This run uses the IHP SG13G2 PDK with a modified .lib file. The gates' delay, capacitance and power values were changed, so the results differ from those of the original IHP SG13G2. The other PDK files (.lef, .gds, wire RC) are unchanged.

[src/rtl/ksk_mgr_common_pkg.sv]
// Shared KSK manager definitions: width formulas and FSM encoding.
// Each block recomputes its widths from its own parameters with these helpers.
package ksk_mgr_common;

    localparam int DFLT_SLOT_NB    = 4;
    localparam int DFLT_SLOT_DEPTH = 32;
    localparam int DFLT_CUT_NB     = 2;
    localparam int DFLT_PASS_W     = 4;

    function automatic int calc_w(input int v);
        return (v <= 2) ? 1 : $clog2(v);
    endfunction

    function automatic int calc_slot_w(input int slot_nb);
        return calc_w(slot_nb);
    endfunction

    function automatic int calc_slot_add_w(input int slot_depth);
        return calc_w(slot_depth);
    endfunction

    function automatic int calc_ram_add_w(input int slot_nb,
                                          input int slot_depth);
        return calc_w(slot_nb * slot_depth);
    endfunction

    // node_cmd_t = {buf_in_avail, buf_shift, ram_rd_addD, ram_rd_enD}
    function automatic int calc_node_cmd_w(input int ram_add_w);
        return ram_add_w + 3;
    endfunction

    typedef enum logic [1:0] {
        ST_IDLE    = 2'd0,
        ST_RUN     = 2'd1,
        ST_RELEASE = 2'd2
    } rd_state_e;

endpackage

[src/rtl/ksk_mgr_cmd_skew.sv]
// Systolic skew of the node command: cut k sees cut 0 delayed by k cycles.
// Cut 0 passes straight through; each further cut adds one register.
module ksk_mgr_cmd_skew #(
    parameter int  KSK_CUT_NB = 2,
    parameter type node_cmd_t = logic [7:0]
) (
    input  logic      clk,
    input  logic      s_rst_n,
    input  node_cmd_t cmd_in,
    output node_cmd_t cmd_out [KSK_CUT_NB]
);

    assign cmd_out[0] = cmd_in;

    for (genvar k = 1; k < KSK_CUT_NB; k++) begin : g_stage
        node_cmd_t stage_q;

        always_ff @(posedge clk or negedge s_rst_n) begin
            if (!s_rst_n) begin
                stage_q <= '0;
            end else begin
                stage_q <= cmd_out[k-1];
            end
        end

        assign cmd_out[k] = stage_q;
    end

endmodule

[src/rtl/ksk_mgr_rd_cmd_gen.sv]
// KSK RAM read command generator: walks a filled slot line by line for
// the requested number of passes, then releases the slot.
module ksk_mgr_rd_cmd_gen
    import ksk_mgr_common::*;
#(
    parameter int  KSK_SLOT_NB    = DFLT_SLOT_NB,
    parameter int  KSK_SLOT_DEPTH = DFLT_SLOT_DEPTH,
    parameter int  KSK_CUT_NB     = DFLT_CUT_NB,
    parameter int  PASS_W         = DFLT_PASS_W,
    localparam int KSK_SLOT_W     = calc_slot_w(KSK_SLOT_NB),
    localparam int KSK_SLOT_ADD_W = calc_slot_add_w(KSK_SLOT_DEPTH),
    localparam int KSK_RAM_ADD_W  = calc_ram_add_w(KSK_SLOT_NB, KSK_SLOT_DEPTH),
    localparam int NODE_CMD_W     = calc_node_cmd_w(KSK_RAM_ADD_W)
) (
    input  logic                           clk,
    input  logic                           s_rst_n,
    input  logic                           fill_done_vld,
    input  logic [KSK_SLOT_W-1:0]          fill_done_id,
    input  logic                           rd_req_vld,
    output logic                           rd_req_rdy,
    input  logic [KSK_SLOT_W-1:0]          rd_req_slot,
    input  logic [PASS_W-1:0]              rd_req_pass,
    input  logic                           buf_avail,
    output logic [KSK_CUT_NB*NODE_CMD_W-1:0] node_cmd,
    output logic                           slot_free_vld,
    output logic [KSK_SLOT_W-1:0]          slot_free_id,
    output logic [KSK_SLOT_NB-1:0]         slot_full,
    output logic                           err_refill
);

    typedef struct packed {
        logic                     buf_in_avail;
        logic                     buf_shift;
        logic [KSK_RAM_ADD_W-1:0] ram_rd_addD;
        logic                     ram_rd_enD;
    } node_cmd_t;

    localparam int SLOT_SPAN = 1 << KSK_SLOT_W;

    localparam logic [KSK_SLOT_ADD_W-1:0] LINE_ONE  = 1;
    localparam logic [KSK_SLOT_ADD_W-1:0] LINE_LAST =
        KSK_SLOT_ADD_W'(KSK_SLOT_DEPTH - 1);
    localparam logic [PASS_W:0]           PASS_ONE  = 1;
    localparam logic [KSK_SLOT_W:0]       SLOT_LIM  =
        (KSK_SLOT_W + 1)'(KSK_SLOT_NB);
    localparam logic [KSK_RAM_ADD_W-1:0]  DEPTH_A   =
        KSK_RAM_ADD_W'(KSK_SLOT_DEPTH);

    rd_state_e                 state_q;
    logic [KSK_SLOT_W-1:0]     slot_q;
    logic [PASS_W:0]           pass_nb_q;
    logic [PASS_W:0]           pass_q;
    logic [KSK_SLOT_ADD_W-1:0] line_q;
    logic [KSK_RAM_ADD_W-1:0]  base_q;
    logic                      free_q;

    logic [SLOT_SPAN-1:0]      full_q;
    logic [SLOT_SPAN-1:0]      full_d;
    logic                      err_q;
    logic                      err_d;

    logic                      en_q;
    logic [KSK_RAM_ADD_W-1:0]  add_q;
    logic                      shift_q;
    logic                      avail_q;

    logic                      issue;
    logic                      last_line;
    logic                      last_pass;
    logic [KSK_RAM_ADD_W-1:0]  rd_addr;
    logic                      fill_ok;
    logic                      rel_same;

    node_cmd_t                 cmd0;
    node_cmd_t                 cut_cmd [KSK_CUT_NB];

    assign issue     = (state_q == ST_RUN) && buf_avail;
    assign last_line = (line_q == LINE_LAST);
    assign last_pass = ((pass_q + PASS_ONE) == pass_nb_q);
    assign rd_addr   = base_q + KSK_RAM_ADD_W'(line_q);

    assign rd_req_rdy = (state_q == ST_IDLE) && full_q[rd_req_slot];

    always_ff @(posedge clk or negedge s_rst_n) begin
        if (!s_rst_n) begin
            state_q   <= ST_IDLE;
            slot_q    <= '0;
            pass_nb_q <= '0;
            pass_q    <= '0;
            line_q    <= '0;
            base_q    <= '0;
            free_q    <= 1'b0;
        end else begin
            free_q <= 1'b0;
            unique case (state_q)
                ST_IDLE: begin
                    if (rd_req_vld && rd_req_rdy) begin
                        slot_q    <= rd_req_slot;
                        pass_nb_q <= {1'b0, rd_req_pass} + PASS_ONE;
                        pass_q    <= '0;
                        line_q    <= '0;
                        base_q    <= KSK_RAM_ADD_W'(rd_req_slot) * DEPTH_A;
                        state_q   <= ST_RUN;
                    end
                end
                ST_RUN: begin
                    if (issue) begin
                        if (last_line) begin
                            line_q <= '0;
                            pass_q <= pass_q + PASS_ONE;
                            if (last_pass) begin
                                state_q <= ST_RELEASE;
                                free_q  <= 1'b1;
                            end
                        end else begin
                            line_q <= line_q + LINE_ONE;
                        end
                    end
                end
                ST_RELEASE: begin
                    state_q <= ST_IDLE;
                end
                default: begin
                    state_q <= ST_IDLE;
                end
            endcase
        end
    end

    assign slot_free_vld = free_q;
    assign slot_free_id  = slot_q;

    // A refill landing on the slot being released wins over the release.
    assign fill_ok  = fill_done_vld && ({1'b0, fill_done_id} < SLOT_LIM);
    assign rel_same = (state_q == ST_RELEASE) && fill_ok &&
                      (fill_done_id == slot_q);

    always_comb begin
        full_d = full_q;
        err_d  = 1'b0;
        if ((state_q == ST_RELEASE) && !rel_same) begin
            full_d[slot_q] = 1'b0;
        end
        if (fill_ok) begin
            if (!full_q[fill_done_id]) begin
                full_d[fill_done_id] = 1'b1;
            end else if (!rel_same) begin
                err_d = 1'b1;
            end
        end
    end

    always_ff @(posedge clk or negedge s_rst_n) begin
        if (!s_rst_n) begin
            full_q <= '0;
            err_q  <= 1'b0;
        end else begin
            full_q <= full_d;
            err_q  <= err_d;
        end
    end

    assign slot_full  = full_q[KSK_SLOT_NB-1:0];
    assign err_refill = err_q;

    always_ff @(posedge clk or negedge s_rst_n) begin
        if (!s_rst_n) begin
            en_q    <= 1'b0;
            add_q   <= '0;
            shift_q <= 1'b0;
            avail_q <= 1'b0;
        end else begin
            en_q    <= issue;
            add_q   <= issue ? rd_addr : '0;
            shift_q <= issue;
            avail_q <= en_q;
        end
    end

    assign cmd0 = '{
        buf_in_avail: avail_q,
        buf_shift:    shift_q,
        ram_rd_addD:  add_q,
        ram_rd_enD:   en_q
    };

    ksk_mgr_cmd_skew #(
        .KSK_CUT_NB (KSK_CUT_NB),
        .node_cmd_t (node_cmd_t)
    ) u_skew (
        .clk     (clk),
        .s_rst_n (s_rst_n),
        .cmd_in  (cmd0),
        .cmd_out (cut_cmd)
    );

    for (genvar k = 0; k < KSK_CUT_NB; k++) begin : g_cut
        assign node_cmd[k*NODE_CMD_W +: NODE_CMD_W] = cut_cmd[k];
    end

endmodule

[config.mk]
export PLATFORM = ihp-sg13g2
export DESIGN_NAME = ksk_mgr_rd_cmd_gen
export DESIGN_NICKNAME = d
export VERILOG_FILES = /design/src/rtl/ksk_mgr_common_pkg.sv /design/src/rtl/ksk_mgr_cmd_skew.sv /design/src/rtl/ksk_mgr_rd_cmd_gen.sv
export SDC_FILE = /design/constraint.sdc
export NUM_CORES = 1
export LEC_CHECK = 0
export BUFFER_PORTS_ARGS = -buffer_cell sg13g2_buf_4
export CAP_MARGIN = 40
export CORE_MARGIN = 25
export CORE_UTILIZATION = 35
export DETAILED_ROUTE_END_ITERATION = 12
export LIB_FILES = /design/modified/sg13g2_stdcell_typ_1p20V_25C.lib
export PLACE_DENSITY = 0.67
export SYNTH_ARGS = -nofsm -noshare
export SYNTH_HDL_FRONTEND = slang
export SYNTH_HIERARCHICAL = 1
export SYNTH_SLANG_ARGS = --single-unit
[constraint.sdc]
create_clock -name clk -period 3.55 [get_ports clk]
set_clock_uncertainty 0.2 [all_clocks]
set_input_delay 0.1775 -clock clk [delete_from_list [all_inputs] [get_ports clk]]
set_output_delay 0.1775 -clock clk [all_outputs]
set_load 0.01 [all_outputs]
[ihp-sg13g2_excerpts/config.mk]
# Some lines of ihp-sg13g2/config.mk
# The design's config.mk overrides what is set with ?=.
export DONT_USE_CELLS += \
sg13g2_lgcp_1 \
sg13g2_sighold \
sg13g2_slgcp_1 \
sg13g2_dfrbp_2
export MIN_ROUTING_LAYER    ?= Metal2
export MAX_ROUTING_LAYER    ?= Metal5
[ihp-sg13g2_excerpts/tech.lef]
# Some lines of ihp-sg13g2/lef/sg13g2_tech.lef
LAYER Metal2
  TYPE ROUTING ;
  DIRECTION VERTICAL ;
  PITCH 0.48 ;
  WIDTH 0.20 ;
END Metal2
LAYER Metal3
  TYPE ROUTING ;
  DIRECTION HORIZONTAL ;
  PITCH 0.42 ;
  WIDTH 0.20 ;
END Metal3
LAYER Metal4
  TYPE ROUTING ;
  DIRECTION VERTICAL ;
  PITCH 0.48 ;
  WIDTH 0.20 ;
END Metal4
LAYER Metal5
  TYPE ROUTING ;
  DIRECTION HORIZONTAL ;
  PITCH 0.42 ;
  WIDTH 0.20 ;
END Metal5
# Some lines of ihp-sg13g2/lef/sg13g2_stdcell.lef
SITE CoreSite
  CLASS CORE ;
  SIZE 0.48 BY 3.78 ;
END CoreSite
[ihp-sg13g2_excerpts/setRC.tcl]
# Some lines of ihp-sg13g2/setRC.tcl
# kohm/um and pF/um, for estimates until the routed wires are extracted.
set_layer_rc -layer Metal2 -resistance 2.53519E-03 -capacitance 1.69121E-04
set_layer_rc -layer Metal3 -resistance 1.54329E-03 -capacitance 1.82832E-04
set_layer_rc -layer Metal4 -resistance 6.31424E-04 -capacitance 1.66454E-04
set_layer_rc -layer Metal5 -resistance 6.84051E-04 -capacitance 8.57431E-05
set_wire_rc -signal -resistance 2.07259E-03 -capacitance 1.73072E-04
set_wire_rc -clock -resistance 2.48603E-03 -capacitance 1.44812E-04
[ihp-sg13g2_excerpts/modified/cells.lib]
/* modified .lib (not the original values) */
/* An excerpt, not the whole library; the values are the modified ones that the flow read. It holds,
   for a selection of cell families, the type with the most instances after synthesis of run 1. It
   also covers part of the worst setup path after layout of run 1. Delay tables are given for some
   arcs of that path, cut to the rows and columns near its slews and loads. Of an arc's conditions,
   only those that set its delay on the path are kept. Further tables are examples, with their first
   few index points only. Everything else is left out. */
/* /design/modified/sg13g2_stdcell_typ_1p20V_25C.lib (modified) */
library (sg13g2_stdcell_typ_1p20V_25C) {
  delay_model : table_lookup;
  capacitive_load_unit (1,pf);
  leakage_power_unit : "1pW";
  time_unit : "1ns";
  voltage_unit : "1V";
  input_threshold_pct_fall : 50;
  input_threshold_pct_rise : 50;
  nom_voltage : 1.2;
  output_threshold_pct_fall : 50;
  output_threshold_pct_rise : 50;
  slew_lower_threshold_pct_fall : 20;
  slew_lower_threshold_pct_rise : 20;
  slew_upper_threshold_pct_fall : 80;
  slew_upper_threshold_pct_rise : 80;
  power_lut_template (POWER_7x7ds1) {
    variable_1 : input_transition_time;
    variable_2 : total_output_net_capacitance;
  }
  lu_table_template (TIMING_DELAY_7x7ds1) {
    variable_1 : input_net_transition;
    variable_2 : total_output_net_capacitance;
  }
  power_lut_template (passive_POWER_7x1ds1) {
    variable_1 : input_transition_time;
  }
  cell (sg13g2_a21oi_1) {
    area : 9.072;
    cell_leakage_power : 147.675;
    pin (Y) {
      direction : "output";
      function : "!((A1*A2)+B1)";
      max_capacitance : 0.3;
      timing () {
        related_pin : "B1";
        timing_sense : negative_unate;
        timing_type : combinational;
        when : "(A1 * !A2)";
        cell_fall (TIMING_DELAY_7x7ds1) {
          index_1 ("0.0186, 0.0966");
          index_2 ("0.001, 0.0234");
          values ( \
            "0.0365082, 0.121939", \
            "0.0722395, 0.197658" \
          );
        }
      }
    }
    pin (A1) {
      direction : "input";
      capacitance : 0.00250155;
    }
    pin (A2) {
      direction : "input";
      capacitance : 0.00253108;
    }
    pin (B1) {
      direction : "input";
      capacitance : 0.00238898;
    }
  }
  cell (sg13g2_and2_1) {
    area : 9.072;
    cell_leakage_power : 167.884;
    pin (X) {
      direction : "output";
      function : "(A*B)";
      max_capacitance : 0.3;
      timing () {
        related_pin : "A";
        timing_sense : positive_unate;
        timing_type : combinational;
        cell_rise (TIMING_DELAY_7x7ds1) {
          index_1 ("0.0186, 0.0966");
          index_2 ("0.001, 0.0234, 0.039");
          values ( \
            "0.0841978, 0.171554, 0.227057", \
            "0.125079, 0.213671, 0.269077" \
          );
        }
      }
    }
    pin (A) {
      direction : "input";
      capacitance : 0.00183064;
    }
    pin (B) {
      direction : "input";
      capacitance : 0.00182601;
    }
  }
  cell (sg13g2_buf_1) {
    area : 7.2576;
    cell_leakage_power : 101.492;
    pin (X) {
      direction : "output";
      function : "A";
      max_capacitance : 0.3;
    }
    pin (A) {
      direction : "input";
      capacitance : 0.00224076;
    }
  }
  cell (sg13g2_buf_4) {
    area : 14.5152;
    pin (X) {
      direction : "output";
      function : "A";
      max_capacitance : 1.2;
      timing () {
        related_pin : "A";
        timing_sense : positive_unate;
        timing_type : combinational;
        cell_fall (TIMING_DELAY_7x7ds1) {
          index_1 ("0.0186, 0.0966");
          index_2 ("0.001, 0.0936, 0.156");
          values ( \
            "0.10116, 0.205167, 0.262536", \
            "0.161749, 0.267389, 0.325013" \
          );
        }
      }
    }
    pin (A) {
      direction : "input";
      capacitance : 0.00366513;
    }
  }
  cell (sg13g2_dfrbpq_1) {
    area : 48.9888;
    cell_leakage_power : 653.46;
    pin (Q) {
      direction : "output";
      function : "IQ";
      max_capacitance : 0.3;
      timing () {
        related_pin : "CLK";
        timing_sense : non_unate;
        timing_type : rising_edge;
        cell_rise (TIMING_DELAY_7x7ds1) {
          index_1 ("0.0186, 0.0966");
          index_2 ("0.001, 0.0234");
          values ( \
            "0.232905, 0.330118", \
            "0.288886, 0.386956" \
          );
        }
      }
    }
    pin (CLK) {
      direction : "input";
      capacitance : 0.00235423;
      internal_power () {
        rise_power (passive_POWER_7x1ds1) {
          index_1 ("0.0186, 0.0966, 0.174");
          values ( \
            "0.00927931, 0.00895482, 0.008977" \
          );
        }
      }
    }
    pin (D) {
      direction : "input";
      capacitance : 0.00120668;
    }
    pin (RESET_B) {
      direction : "input";
      capacitance : 0.00432366;
    }
    ff (IQ,IQN) {
      clear : "RESET_B'";
      clocked_on : "CLK";
      next_state : "D";
    }
  }
  cell (sg13g2_inv_1) {
    area : 5.4432;
    cell_leakage_power : 111.516;
    pin (Y) {
      direction : "output";
      function : "!(A)";
      max_capacitance : 0.3;
      timing () {
        related_pin : "A";
        timing_sense : negative_unate;
        timing_type : combinational;
        cell_rise (TIMING_DELAY_7x7ds1) {
          index_1 ("0.0186, 0.0966");
          index_2 ("0.001, 0.0234, 0.039");
          values ( \
            "0.0195365, 0.0806521, 0.12173", \
            "0.0378417, 0.12101, 0.163725" \
          );
        }
      }
    }
    pin (A) {
      direction : "input";
      capacitance : 0.00235131;
    }
  }
  cell (sg13g2_mux2_1) {
    area : 18.144;
    cell_leakage_power : 221.705;
    pin (X) {
      direction : "output";
      function : "(!S*A0)+(S*A1)";
      max_capacitance : 0.3;
      timing () {
        related_pin : "S";
        timing_sense : negative_unate;
        timing_type : combinational;
        when : "(A0 * !A1)";
        cell_rise (TIMING_DELAY_7x7ds1) {
          index_1 ("0.0186, 0.0966, 0.174");
          index_2 ("0.001, 0.0234");
          values ( \
            "0.159476, 0.25503", \
            "0.205431, 0.301128", \
            "0.234011, 0.329672" \
          );
        }
      }
    }
    pin (A0) {
      direction : "input";
      capacitance : 0.00294738;
    }
    pin (A1) {
      direction : "input";
      capacitance : 0.00305769;
    }
    pin (S) {
      direction : "input";
      capacitance : 0.00535333;
    }
  }
  cell (sg13g2_nand3_1) {
    area : 9.072;
    cell_leakage_power : 122.059;
    pin (Y) {
      direction : "output";
      function : "!(A*B*C)";
      max_capacitance : 0.3;
      timing () {
        related_pin : "B";
        timing_sense : negative_unate;
        timing_type : combinational;
        cell_fall (TIMING_DELAY_7x7ds1) {
          index_1 ("0.0186, 0.0966, 0.174");
          index_2 ("0.001, 0.0234");
          values ( \
            "0.0826379, 0.292397", \
            "0.122916, 0.345751", \
            "0.149477, 0.394647" \
          );
        }
      }
    }
    pin (A) {
      direction : "input";
      capacitance : 0.002563;
    }
    pin (B) {
      direction : "input";
      capacitance : 0.00267845;
    }
    pin (C) {
      direction : "input";
      capacitance : 0.00265146;
    }
  }
  cell (sg13g2_nor2_1) {
    area : 7.2576;
    cell_leakage_power : 129.361;
    pin (Y) {
      direction : "output";
      function : "!(A+B)";
      max_capacitance : 0.3;
      timing () {
        related_pin : "B";
        timing_sense : negative_unate;
        timing_type : combinational;
        cell_rise (TIMING_DELAY_7x7ds1) {
          index_1 ("0.0186, 0.0966, 0.174, 0.3294");
          index_2 ("0.001, 0.0234");
          values ( \
            "0.0474946, 0.224965", \
            "0.0781465, 0.272272", \
            "0.0947034, 0.316842", \
            "0.117299, 0.39512" \
          );
        }
      }
    }
    pin (A) {
      direction : "input";
      capacitance : 0.00240214;
    }
    pin (B) {
      direction : "input";
      capacitance : 0.00230606;
    }
  }
  cell (sg13g2_o21ai_1) {
    area : 9.072;
    cell_leakage_power : 155.767;
    pin (Y) {
      direction : "output";
      function : "!((A1+A2)*B1)";
      max_capacitance : 0.3;
      timing () {
        related_pin : "A1";
        timing_sense : negative_unate;
        timing_type : combinational;
        cell_rise (TIMING_DELAY_7x7ds1) {
          index_1 ("0.0186, 0.0966, 0.174");
          index_2 ("0.001, 0.0234");
          values ( \
            "0.062831, 0.210209", \
            "0.0896274, 0.24067", \
            "0.107051, 0.266739" \
          );
        }
      }
      internal_power () {
        related_pin : "B1";
        rise_power (POWER_7x7ds1) {
          index_1 ("0.0186, 0.0966");
          index_2 ("0.001, 0.0234");
          values ( \
            "0.00224398, 0.00292447", \
            "0.00204077, 0.00261173" \
          );
        }
      }
    }
    pin (A1) {
      direction : "input";
      capacitance : 0.00357384;
    }
    pin (A2) {
      direction : "input";
      capacitance : 0.00354104;
    }
    pin (B1) {
      direction : "input";
      capacitance : 0.00340221;
    }
  }
  cell (sg13g2_or3_1) {
    area : 12.7008;
    cell_leakage_power : 130.458;
    pin (X) {
      direction : "output";
      function : "(A+B+C)";
      max_capacitance : 0.3;
      timing () {
        related_pin : "A";
        timing_sense : positive_unate;
        timing_type : combinational;
        cell_rise (TIMING_DELAY_7x7ds1) {
          index_1 ("0.0186, 0.0966, 0.174");
          index_2 ("0.001, 0.0234");
          values ( \
            "0.0800499, 0.163924", \
            "0.130748, 0.215111", \
            "0.165216, 0.250934" \
          );
        }
      }
    }
    pin (A) {
      direction : "input";
      capacitance : 0.00215321;
    }
    pin (B) {
      direction : "input";
      capacitance : 0.00209793;
    }
    pin (C) {
      direction : "input";
      capacitance : 0.00199456;
    }
  }
  cell (sg13g2_xnor2_1) {
    area : 14.5152;
    cell_leakage_power : 259.04;
    pin (Y) {
      direction : "output";
      function : "!(A^B)";
      max_capacitance : 0.3;
      timing () {
        related_pin : "A";
        timing_sense : non_unate;
        timing_type : combinational;
        cell_rise (TIMING_DELAY_7x7ds1) {
          index_1 ("0.0186, 0.0966");
          index_2 ("0.001, 0.0234, 0.039");
          values ( \
            "0.0739787, 0.253524, 0.375832", \
            "0.111435, 0.297273, 0.420075" \
          );
        }
      }
      internal_power () {
        related_pin : "B";
        rise_power (POWER_7x7ds1) {
          index_1 ("0.0186, 0.0966");
          index_2 ("0.001, 0.0234");
          values ( \
            "0.00684101, 0.00681258", \
            "0.00655102, 0.0066866" \
          );
        }
      }
    }
    pin (A) {
      direction : "input";
      capacitance : 0.00590288;
    }
    pin (B) {
      direction : "input";
      capacitance : 0.00534273;
    }
  }
}
(results with the modified .lib)
* Yosys cells after proc, flatten, opt, wreduce, memory -nomap -nowiden *
Index checks and enable logic that the tools add are counted.

word-level totals
  register bits = 42
  input bits = 13
  output and inout bits = 29
  word-level logic and storage cells = 80

cells by class
  add/subtract/negate cells = 4
  $lt $le $gt $ge = 5
  equal/unequal tests = 9
  multiplexer cells = 31
  bitwise logic cells = 3
  reduce and logical (&&, ||, !) cells = 15

operators by type and width
  operator             number
  $mux 5               5
  $pmux 5 s2           2
  $mux 4               3
  $mux 1               11
  $add 5x1->5 const B  2
  $lt 2x3->1 const B   3
  $logic_and 1x1->1    8
  $mux 2               4
  $reduce_and 4->1     2
  $add 7x5->7          1
  $mux 7               1
  $ne 2x2->1 const B   3
  $add 4x1->5 const B  1
  $eq 5x5->1           1
  $eq 5x5->1 const B   1
  $and 4x4->4          1
  $bmux 1 s2           2
  $demux 1 s2          2
  $ge 2x1->1 const B   2
  $not 4->4            1
  $or 4x4->4           1
  $pmux 2 s2           1
  $reduce_and 3->1     1
  $eq 2x1->1 const B   1
  7 further kinds      7

* Depth between registers and ports, before layout *
Gate-level depths: netlist of run 1.

  word-level depth = 10
  mapped depth = 7
  mapped depth without buffers = 5

* Cells and area by module *
The synthesis of run 1 kept the hierarchy.

modules (own cells, without submodules)
  module              instances  cells each  area an instance (um2)  seq. area each (um2)
  ksk_mgr_rd_cmd_gen  1          157         2,999.2                 1,665.6
  ksk_mgr_cmd_skew    1          20          562.5                   489.9

* Worst setup path after synthesis of run 1 *
OpenSTA, ideal clock, no wires.

  path type = register to register
  start = register state_q[0]
  end = register pass_q[2]
  library setup time = 0.181 ns
  arrival time = 1.311 ns
  required time = 3.169 ns
  setup slack = 1.857 ns
  cell stages (with the launch flop) = 7
  path buffers = 1
  period minus slack after synthesis = 1.693 ns
  cells stage by stage = dfrbpq_1 -> nor2b_2 -> and2_2 -> buf_8 -> nand3_1 -> nor3_1 -> a21o_1

between the ends
  word-level cells in the longest chain between the ends = 5
  elaborated cells between the ends (all ways) = 11
  those cells by class = eq/ne (4); mux (1); reduce/logical (6)

ends and longest elaborated chain
  item                               line                                                source
  from (decl)                        ksk_mgr_rd_cmd_gen.sv:49                            rd_state_e state_q;
  from (signal assigned)             ksk_mgr_rd_cmd_gen.sv:86                            state_q <= ST_IDLE;
  from (signal assigned)             ksk_mgr_rd_cmd_gen.sv:103                           state_q <= ST_RUN;
  from (signal assigned)             ksk_mgr_rd_cmd_gen.sv:112                           state_q <= ST_RELEASE;
  $logic_not 2->1                    ksk_mgr_rd_cmd_gen.sv:82, ksk_mgr_rd_cmd_gen.sv:95
  $logic_and 1x1->1                  ksk_mgr_rd_cmd_gen.sv:82                            assign rd_req_rdy = (state_q == ST_IDLE) && full_q[rd_req_slot];
  $logic_and 1x1->1                  ksk_mgr_rd_cmd_gen.sv:97                            if (rd_req_vld && rd_req_rdy) begin
  $ne 2x1->1 (no source line)        --
  $reduce_and 4->1 (no source line)  --
  to (signal assigned)               ksk_mgr_rd_cmd_gen.sv:110                           pass_q <= pass_q + PASS_ONE;
  to (decl)                          ksk_mgr_rd_cmd_gen.sv:52                            logic [PASS_W:0] pass_q;

Parallel ways exist; a longest one is shown, timed or not.
A chain may end at the register's enable or synchronous reset.

* Worst setup path in the final report of run 1 *
  start = input port rd_req_slot[1]
  end = register slot_q[0] (netlist: slot_free_id[0])

between the ends
  word-level cells in the longest chain between the ends = 5

ends and longest elaborated chain
  item                               line                      source
  from (decl)                        ksk_mgr_rd_cmd_gen.sv:21  input logic [KSK_SLOT_W-1:0] rd_req_slot,
  $bmux 1 s2                         ksk_mgr_rd_cmd_gen.sv:82
  $mux 1 (not written as such)       ksk_mgr_rd_cmd_gen.sv:82
  $logic_and 1x1->1                  ksk_mgr_rd_cmd_gen.sv:82
  $logic_and 1x1->1                  ksk_mgr_rd_cmd_gen.sv:97
  $reduce_and 2->1 (no source line)  --
  to (signal assigned)               ksk_mgr_rd_cmd_gen.sv:98  slot_q <= rd_req_slot;
  to (decl)                          ksk_mgr_rd_cmd_gen.sv:50  logic [KSK_SLOT_W-1:0] slot_q;

Every way passes these cells. The select of a mux whose other input is x is not followed.

* Cells and area after synthesis of run 1, for the excerpt's cell types *
cells by type
  library cell                   number  area of all instances (um2)
  dfrbpq_1                       44      2,155.5
  o21ai_1                        13      117.9
  nor2_1                         13      94.3
  buf_1                          11      79.8
  nand3_1                        10      90.7
  and2_1                         9       81.6
  xnor2_1                        8       116.1
  a21oi_1                        7       63.5
  mux2_1                         6       108.9
  inv_1                          6       32.7
  or3_1                          2       25.4
  buf_4                          1       14.5
  types not in the excerpt (18)  47      580.6
  all cells                      177     3,561.7

* Worst setup path after layout of run 1, arc by arc *
With extracted wires. A load is pins plus wire; the timer also models wire resistance, so a delay can differ from the table's value at that load.

launch
  path type = input to register
  arrival at the input port = 0.1775 ns

arc by arc
  library cell   arc      transitions   wire delay to the input (ns)  input slew (ns)  fanout  output load (pF)  cell delay (ns)
  dlygate4sd3_1  A to X   fall to fall  0.0000                        0.0001           1       0.0044            0.5838
  buf_4          A to X   fall to fall  0.0000                        0.0659           4       0.0290            0.1694
  mux2_1         S to X   fall to rise  0.0002                        0.0597           1       0.0069            0.2089
  nand3_1        B to Y   rise to fall  0.0001                        0.0692           2       0.0090            0.1862
  nor2_1         B to Y   fall to rise  0.0001                        0.1615           1       0.0059            0.1395
  dlygate4sd3_1  A to X   rise to rise  0.0001                        0.1170           1       0.0068            0.6703
  a21oi_1        B1 to Y  rise to fall  0.0001                        0.0774           1       0.0021            0.0693
  dlygate4sd3_1  A to X   fall to fall  0.0000                        0.0751           1       0.0017            0.6360

end of the path
  arrival time = 2.8416 ns
  required time = 3.5769 ns
  setup slack = 0.7353 ns

(results with the modified .lib)
==> flow_summary.toml, run 1 <==
[routing]
finalWirelength_mm = 6.33
drc = 0
vias = 1386
wl_per_cell_um = 26.1
dr_wl_metal4_um = 63
drtPass1Iterations = 4
metal3WireLength_mm = 2.70
top_layer = "Metal4"
wl_metal2_mm = 3.56
drt-vias-per-instance = 5.73
ant_nets = 0
drt_iter0_markers = 93

[timing]
worstMarginPinSlew_ns = 0.363
rsz0062_at_grt = "false"
finalCritPeriodShare_pct = 79.3
slew_headroom_pct = 85.5
final-hold-violation-count = 0
finalWorstSetupSlack_ns = 0.735
tns_ns = 0
finalCriticalPeriod_ns = 2.81
max_freq_ghz = 0.355
drv_fanout = 0
finalSetupViolCount = 0
maxSlewViolCount = 0

[clock_network]
clk_latency_ns = 0.40
hold_buffers = 15
postCtsSetupRepairBufs = 0
numCtsBuffers = 9
clkTransAtPathRegs_ns = 0.07
tritoncts = "done"
cts_buffer_depth = 2
cts_root_buf = "buf_4"
cts_max_level = 3
cts_sinks = 44
ctsResizeCount = 0

[final_layout]
fin_nets = 253
antenna_cells = 0
syn2layout_area_growth_pct = 26.3
drive_above_1_share_pct = 23.6
post-route-cell-area_sq_mm = 0.00450

[place]
gp_congestion = 0.501
placed_cell_area_sq_mm = 0.00409
dp_slack_ns = 1.45
dp_hpwl_mm = 4.67
port_buffers = 41

[critical_path]
cp.arrival_ns = 2.84
r2r_setup_slack_ns = 0.88
worstPathRequired_ns = 3.58
cp-start-kind = "primary input"
crit_fanout = 4
timing.rr.end = "slot_free_id[0]"
end_kind = "flop"
critPathKind = "in -> reg"
r2r_cells = 6
rr_startpoint = "state_q[0]"

[global_routing]
grt_max_degree = 9
antenna_found_initial = 0
grt_pass1_vias = 1411
grt.overflow.total = 0
grt_pass1_wl_mm = 9.68
track_usage_pct = 4.00

[synthesis]
syn-num-nets = 190
syn_area_sq_mm = 0.00356
synth_area_per_cell_sq_um = 20.1
ys_warn_count = 4
ys_types = 30
synthCells = 177
ys_seq_elements = 44
ys_seq_area_share_pct = 60.5

[die]
die_area_sq_mm = 0.0228
core_area_sq_mm = 0.00986
rows = 26
die_y_um = 151
nWellTaps = 0
io_pins = 42
initial_core_util_pct = 36.1
die_w_um = 151

[hold_path]
hp-start = "rd_req_vld"
hold_end = "line_q[4]"
whs_path_depth = 5
hold_path.class = "in -> reg"

[run_status]
status = "finished clean"

[flow_run]
maxCapViolCount = 0

[power]
power.total_mw = 1.12
ir_drop_v = 0.00127
leakage_nw = 442
power_density_mw_per_mm2 = 250
-- synth_stat cells --
cell,n,area [sq um]
nor3_1,3,27.2
o21ai_1,13,118
nand3b_1,1,12.7
nor2b_1,1,9.07
and4_1,1,14.5
and3_1,4,50.8
buf_1,11,79.8
nor4_1,4,43.5
inv_1,6,32.7
buf_4,1,14.5
a21oi_1,7,63.5
or2_1,1,9.07
xnor2_1,8,116
a21oi_2,1,14.5
nand2b_1,4,36.3
nand3_1,10,90.7
nor2_1,13,94.3
a221oi_1,1,14.5
dfrbpq_1,44,2160
nand4_1,3,32.7
buf_8,2,47.2
nor2b_2,1,12.7
xor2_1,4,58.1
mux4_1,2,76.2
a21o_1,3,38.1
mux2_1,6,109
and2_1,9,81.6
or3_1,2,25.4
nand2_1,10,72.6
and2_2,1,10.9
-- registers in the layout, summed over array words and instances (netlist names) --
register,cells
u_skew/cmd_out,10
add_q,7
line_q,5
pass_nb_q,5
pass_q,5
slot_full,4
slot_free_id,2
state_q,2
avail_q,1
err_refill,1
shift_q,1
slot_free_vld,1
-- stage by stage --
step                      hold WS (ns)  instances  util [%]
after CTS                       0.0853        242      45.6
final                            0.117        242      45.6
after detailed placement         0.101        214      41.5
after floorplan                 0.0747        177         -
after global placement          0.0992        214      41.5
after global routing            0.0880        242      45.6
-- metal layers --
layer / vias up / track usage (%)
Metal4: 0 / 0
Metal3: 17 / 5.89
Metal5: - / 0
Metal1: 766 / -
Metal2: 603 / 10.7
-- cell type report --
cell class | count | area (sq um)
clock buffer | 13 | 167
fill | 567 | 5360
inverter | 6 | 32.7
multi-input combinational | 113 | 1230
sequential | 44 | 2160
timing repair buffer | 66 | 913
-- cells by family after synthesis --
logic type | count (synthesis) | synth area share, %
AOI/OAI and AO/OA | 25 | 6.98
xor gates and xnor gates | 12 | 4.89
and+or+nand+nor | 68 | 17.5
muxes | 8 | 5.20
DFF | 44 | 60.5
buffers and inverters | 20 | 4.89
-- worst max-delay path: stages --
cell and delay [ns]:
dlygate4sd3_1 0.58, buf_4 0.17, mux2_1 0.21, nand3_1 0.19, nor2_1 0.14, dlygate4sd3_1 0.67, a21oi_1 0.07, dlygate4sd3_1 0.64
-- how the worst max path moves through the flow --
stage	from	end	cells past startpoint
2_1_floorplan	state_q[0]	pass_q[2]	6
3_3_place_gp	state_q[0]	pass_nb_q[0]	7
3_5_place_dp	slot_full[1]	pass_nb_q[2]	7
4_1_cts	rd_req_slot[1]	slot_free_id[0]	8
5_1_grt	rd_req_slot[1]	slot_free_id[0]	8
6_report	rd_req_slot[1]	slot_free_id[0]	8
-- cells in the final DEF (no fill, tap or decap), types with 2 or more instances in the layout --
cell type	Yosys	final
o21ai_1	13	13
nand4_1	3	3
nor2_1	13	13
mux4_1	2	2
a21o_1	3	3
dlygate4sd3_1	0	15
mux2_1	6	6
buf_4	1	50
nand2_1	10	10
or3_1	2	2
xor2_1	4	4
a21oi_1	7	7
nand2b_1	4	4
buf_2	0	4
nor3_1	3	3
nand3_1	10	10
and3_1	4	4
xnor2_1	8	8
buf_1	11	10
nor4_1	4	4
dfrbpq_1	44	44
and2_1	9	9
inv_1	6	6
-- where the power goes --
part           switching (mW)  internal (mW)
Sequential             0.0525          0.664
Clock                   0.101          0.109
Combinational          0.0808          0.116
Power figures use the tool's default switching activity.
==> inputs of run 2 (changes only) <==
Settings changed: PLACE_DENSITY 0.67 to 0.69.
Clock period 3.55 ns to 2.35 ns, I/O delays scaled along.
(results with the modified .lib)
==> run 2 against run 1 <==
Net effect:
- wire length shrank 2.3%
- via count fell by 1.7%
- clock power rose by 47%
- critical path type unchanged
- highest routed layer unchanged
- power is 50% higher
- register-to-register slack worse by 0.55 ns
==> flow_summary.toml, run 2 (same netlist as run 1, synthesis figures left out) <==
[run_status]
status = "finished clean"

[critical_path]
max_stage_delay_ns = 0.59
worstPathRequired_ns = 2.34
cp-endpoint = "pass_nb_q[2]"
cp-start-kind = "primary input"
r2r_cells = 6
end_kind = "flop"
r2r_setup_slack_ns = 0.33
cpLargestDelayFamily = "buffers and inverters"
worstPathCellList = "dlygate4sd3_1, buf_4, mux2_1, nand4_1, o21ai_1, buf_1, nor2_1, a21oi_1"
critPathSlowestCell = "dlygate4sd3_1"
cp.arrival_ns = 2.12
timing.rr.end = "pass_nb_q[2]"
crit_buf_inv = 3
rr_startpoint = "slot_full[3]"
critPathKind = "in -> reg"
crit_fanout = 8
cp.depth = 8
cp-startpoint = "rd_req_slot[1]"

[die]
nWellTaps = 0
die_area_sq_mm = 0.0228
core_area_sq_mm = 0.00986
die_y_um = 151
rows = 26
die_w_um = 151
initial_core_util_pct = 36.1
io_pins = 42

[clock_network]
tritoncts = "done"
clkTransAtPathRegs_ns = 0.07
cts_max_level = 3
cts_buffer_depth = 2
numCtsBuffers = 9
cts_sinks = 44
clk_latency_ns = 0.39
cts_root_buf = "buf_4"
postCtsSetupRepairBufs = 0

[final_layout]
stdcell_count = 242
largest_reg_flops = 10
syn2layout_area_growth_pct = 26.3
layout_commonest_cell = "buf_4"
post-route-cell-area_sq_mm = 0.00450
antenna_cells = 0
fin_nets = 253
final_core_util_pct = 45.6
n_fill_cell = 578
multiInputGateArea_sq_mm = 0.00123
drive_above_1_share_pct = 23.6
seqCellArea_sq_mm = 0.00216
mostFrequentLayoutCells = "buf_4, dfrbpq_1, dlygate4sd3_1"

[global_routing]
antenna_found_initial = 0
grt_pass1_vias = 1419
grt_max_degree = 9
grt_pass1_wl_mm = 9.64
grt.overflow.total = 0
track_usage_pct = 3.96

[timing]
final-hold-violation-count = 0
rsz0062_at_grt = "false"
drv_fanout = 0
finalCritPeriodShare_pct = 90.7
max_freq_ghz = 0.469
worstMarginPinSlew_ns = 0.418
slew_headroom_pct = 83.3
finalSetupViolCount = 0
finalCriticalPeriod_ns = 2.13
finalWorstSetupSlack_ns = 0.219
tns_ns = 0
maxSlewViolCount = 0

[routing]
drt-vias-per-instance = 5.63
drtPass1Iterations = 4
drc = 0
ant_nets = 0
wl_per_cell_um = 25.5
finalWirelength_mm = 6.18
vias = 1363
drt_iter0_markers = 107

[power]
leakage_nw = 441
ir_drop_v = 0.00284
power_density_mw_per_mm2 = 375

[place]
dp_slack_ns = 0.377
port_buffers = 41
dp_hpwl_mm = 4.71
dpl.cell_count = 214
placed_cell_area_sq_mm = 0.00409
gp_congestion = 0.498

[flow_run]
maxCapViolCount = 0

[hold_path]
hold_path.class = "reg -> reg"
run 2: cell counts in the layout (fill, tap and decap cells not counted):
No cell type changed its count.
run 2: stage by stage:
step           power (mW)  hold WS [ns]
6_report             1.69         0.126
2_1_floorplan        1.22        0.0147
5_1_grt              1.77         0.143
4_1_cts              1.70         0.128
3_3_place_gp         1.37        0.0986
3_5_place_dp         1.38        0.0997
run 2: area by class of cell:
type                       instances  area share (%)
sequential                        44            47.9
multi-input combinational        113            27.4
timing repair buffer              66            20.3
clock buffer                      13            3.71
inverter                           6           0.726
run 2: layer usage:
| layer | up-vias | global-route usage [%] | wire, um |
|---|---|---|---|
| Metal1 | 765 | - | - |
| Metal3 | 18 | 6.04 | 2620 |
| Metal4 | 0 | 0 | 45 |
| Metal2 | 580 | 10.3 | 3520 |
| Metal5 | - | 0 | 0 |
run 2: where the power goes:
| group | switching (mW) | internal (mW) | total, mW |
|---|---|---|---|
| logic | 0.127 | 0.168 | 0.295 |
| registers | 0.0782 | 1.00 | 1.08 |
| clock network | 0.146 | 0.165 | 0.310 |
| total | 0.351 | 1.34 | 1.69 |
run 2: timing repair:
action	4_1_cts	5_1_grt
endpoints found under the hold margin	19	0
hold buffers	15	0
endpoints found under the setup margin	0	0
resized for setup	0	0
run 2: worst register-to-register path, stage delays in order, from the launching register on:
cell and delay, ns:
dfrbpq_1 0.38, mux2_1 0.19, nand4_1 0.27, o21ai_1 0.25, buf_1 0.33, nor2_1 0.08
a21oi_1 0.12
run 2: how the worst min path moves through the flow:
stage	start	endpoint	slack, ns	depth (start not counted)
after detailed placement	add_q[5]	u_skew/cmd_out[6]	0.1	0
after global routing	add_q[0]	u_skew/cmd_out[1]	0.14	0
after CTS	add_q[0]	u_skew/cmd_out[1]	0.13	0
after floorplan	fill_done_id[1]	slot_full[1]	0.01	1
final	add_q[0]	u_skew/cmd_out[1]	0.13	0
after global placement	add_q[4]	u_skew/cmd_out[5]	0.1	0
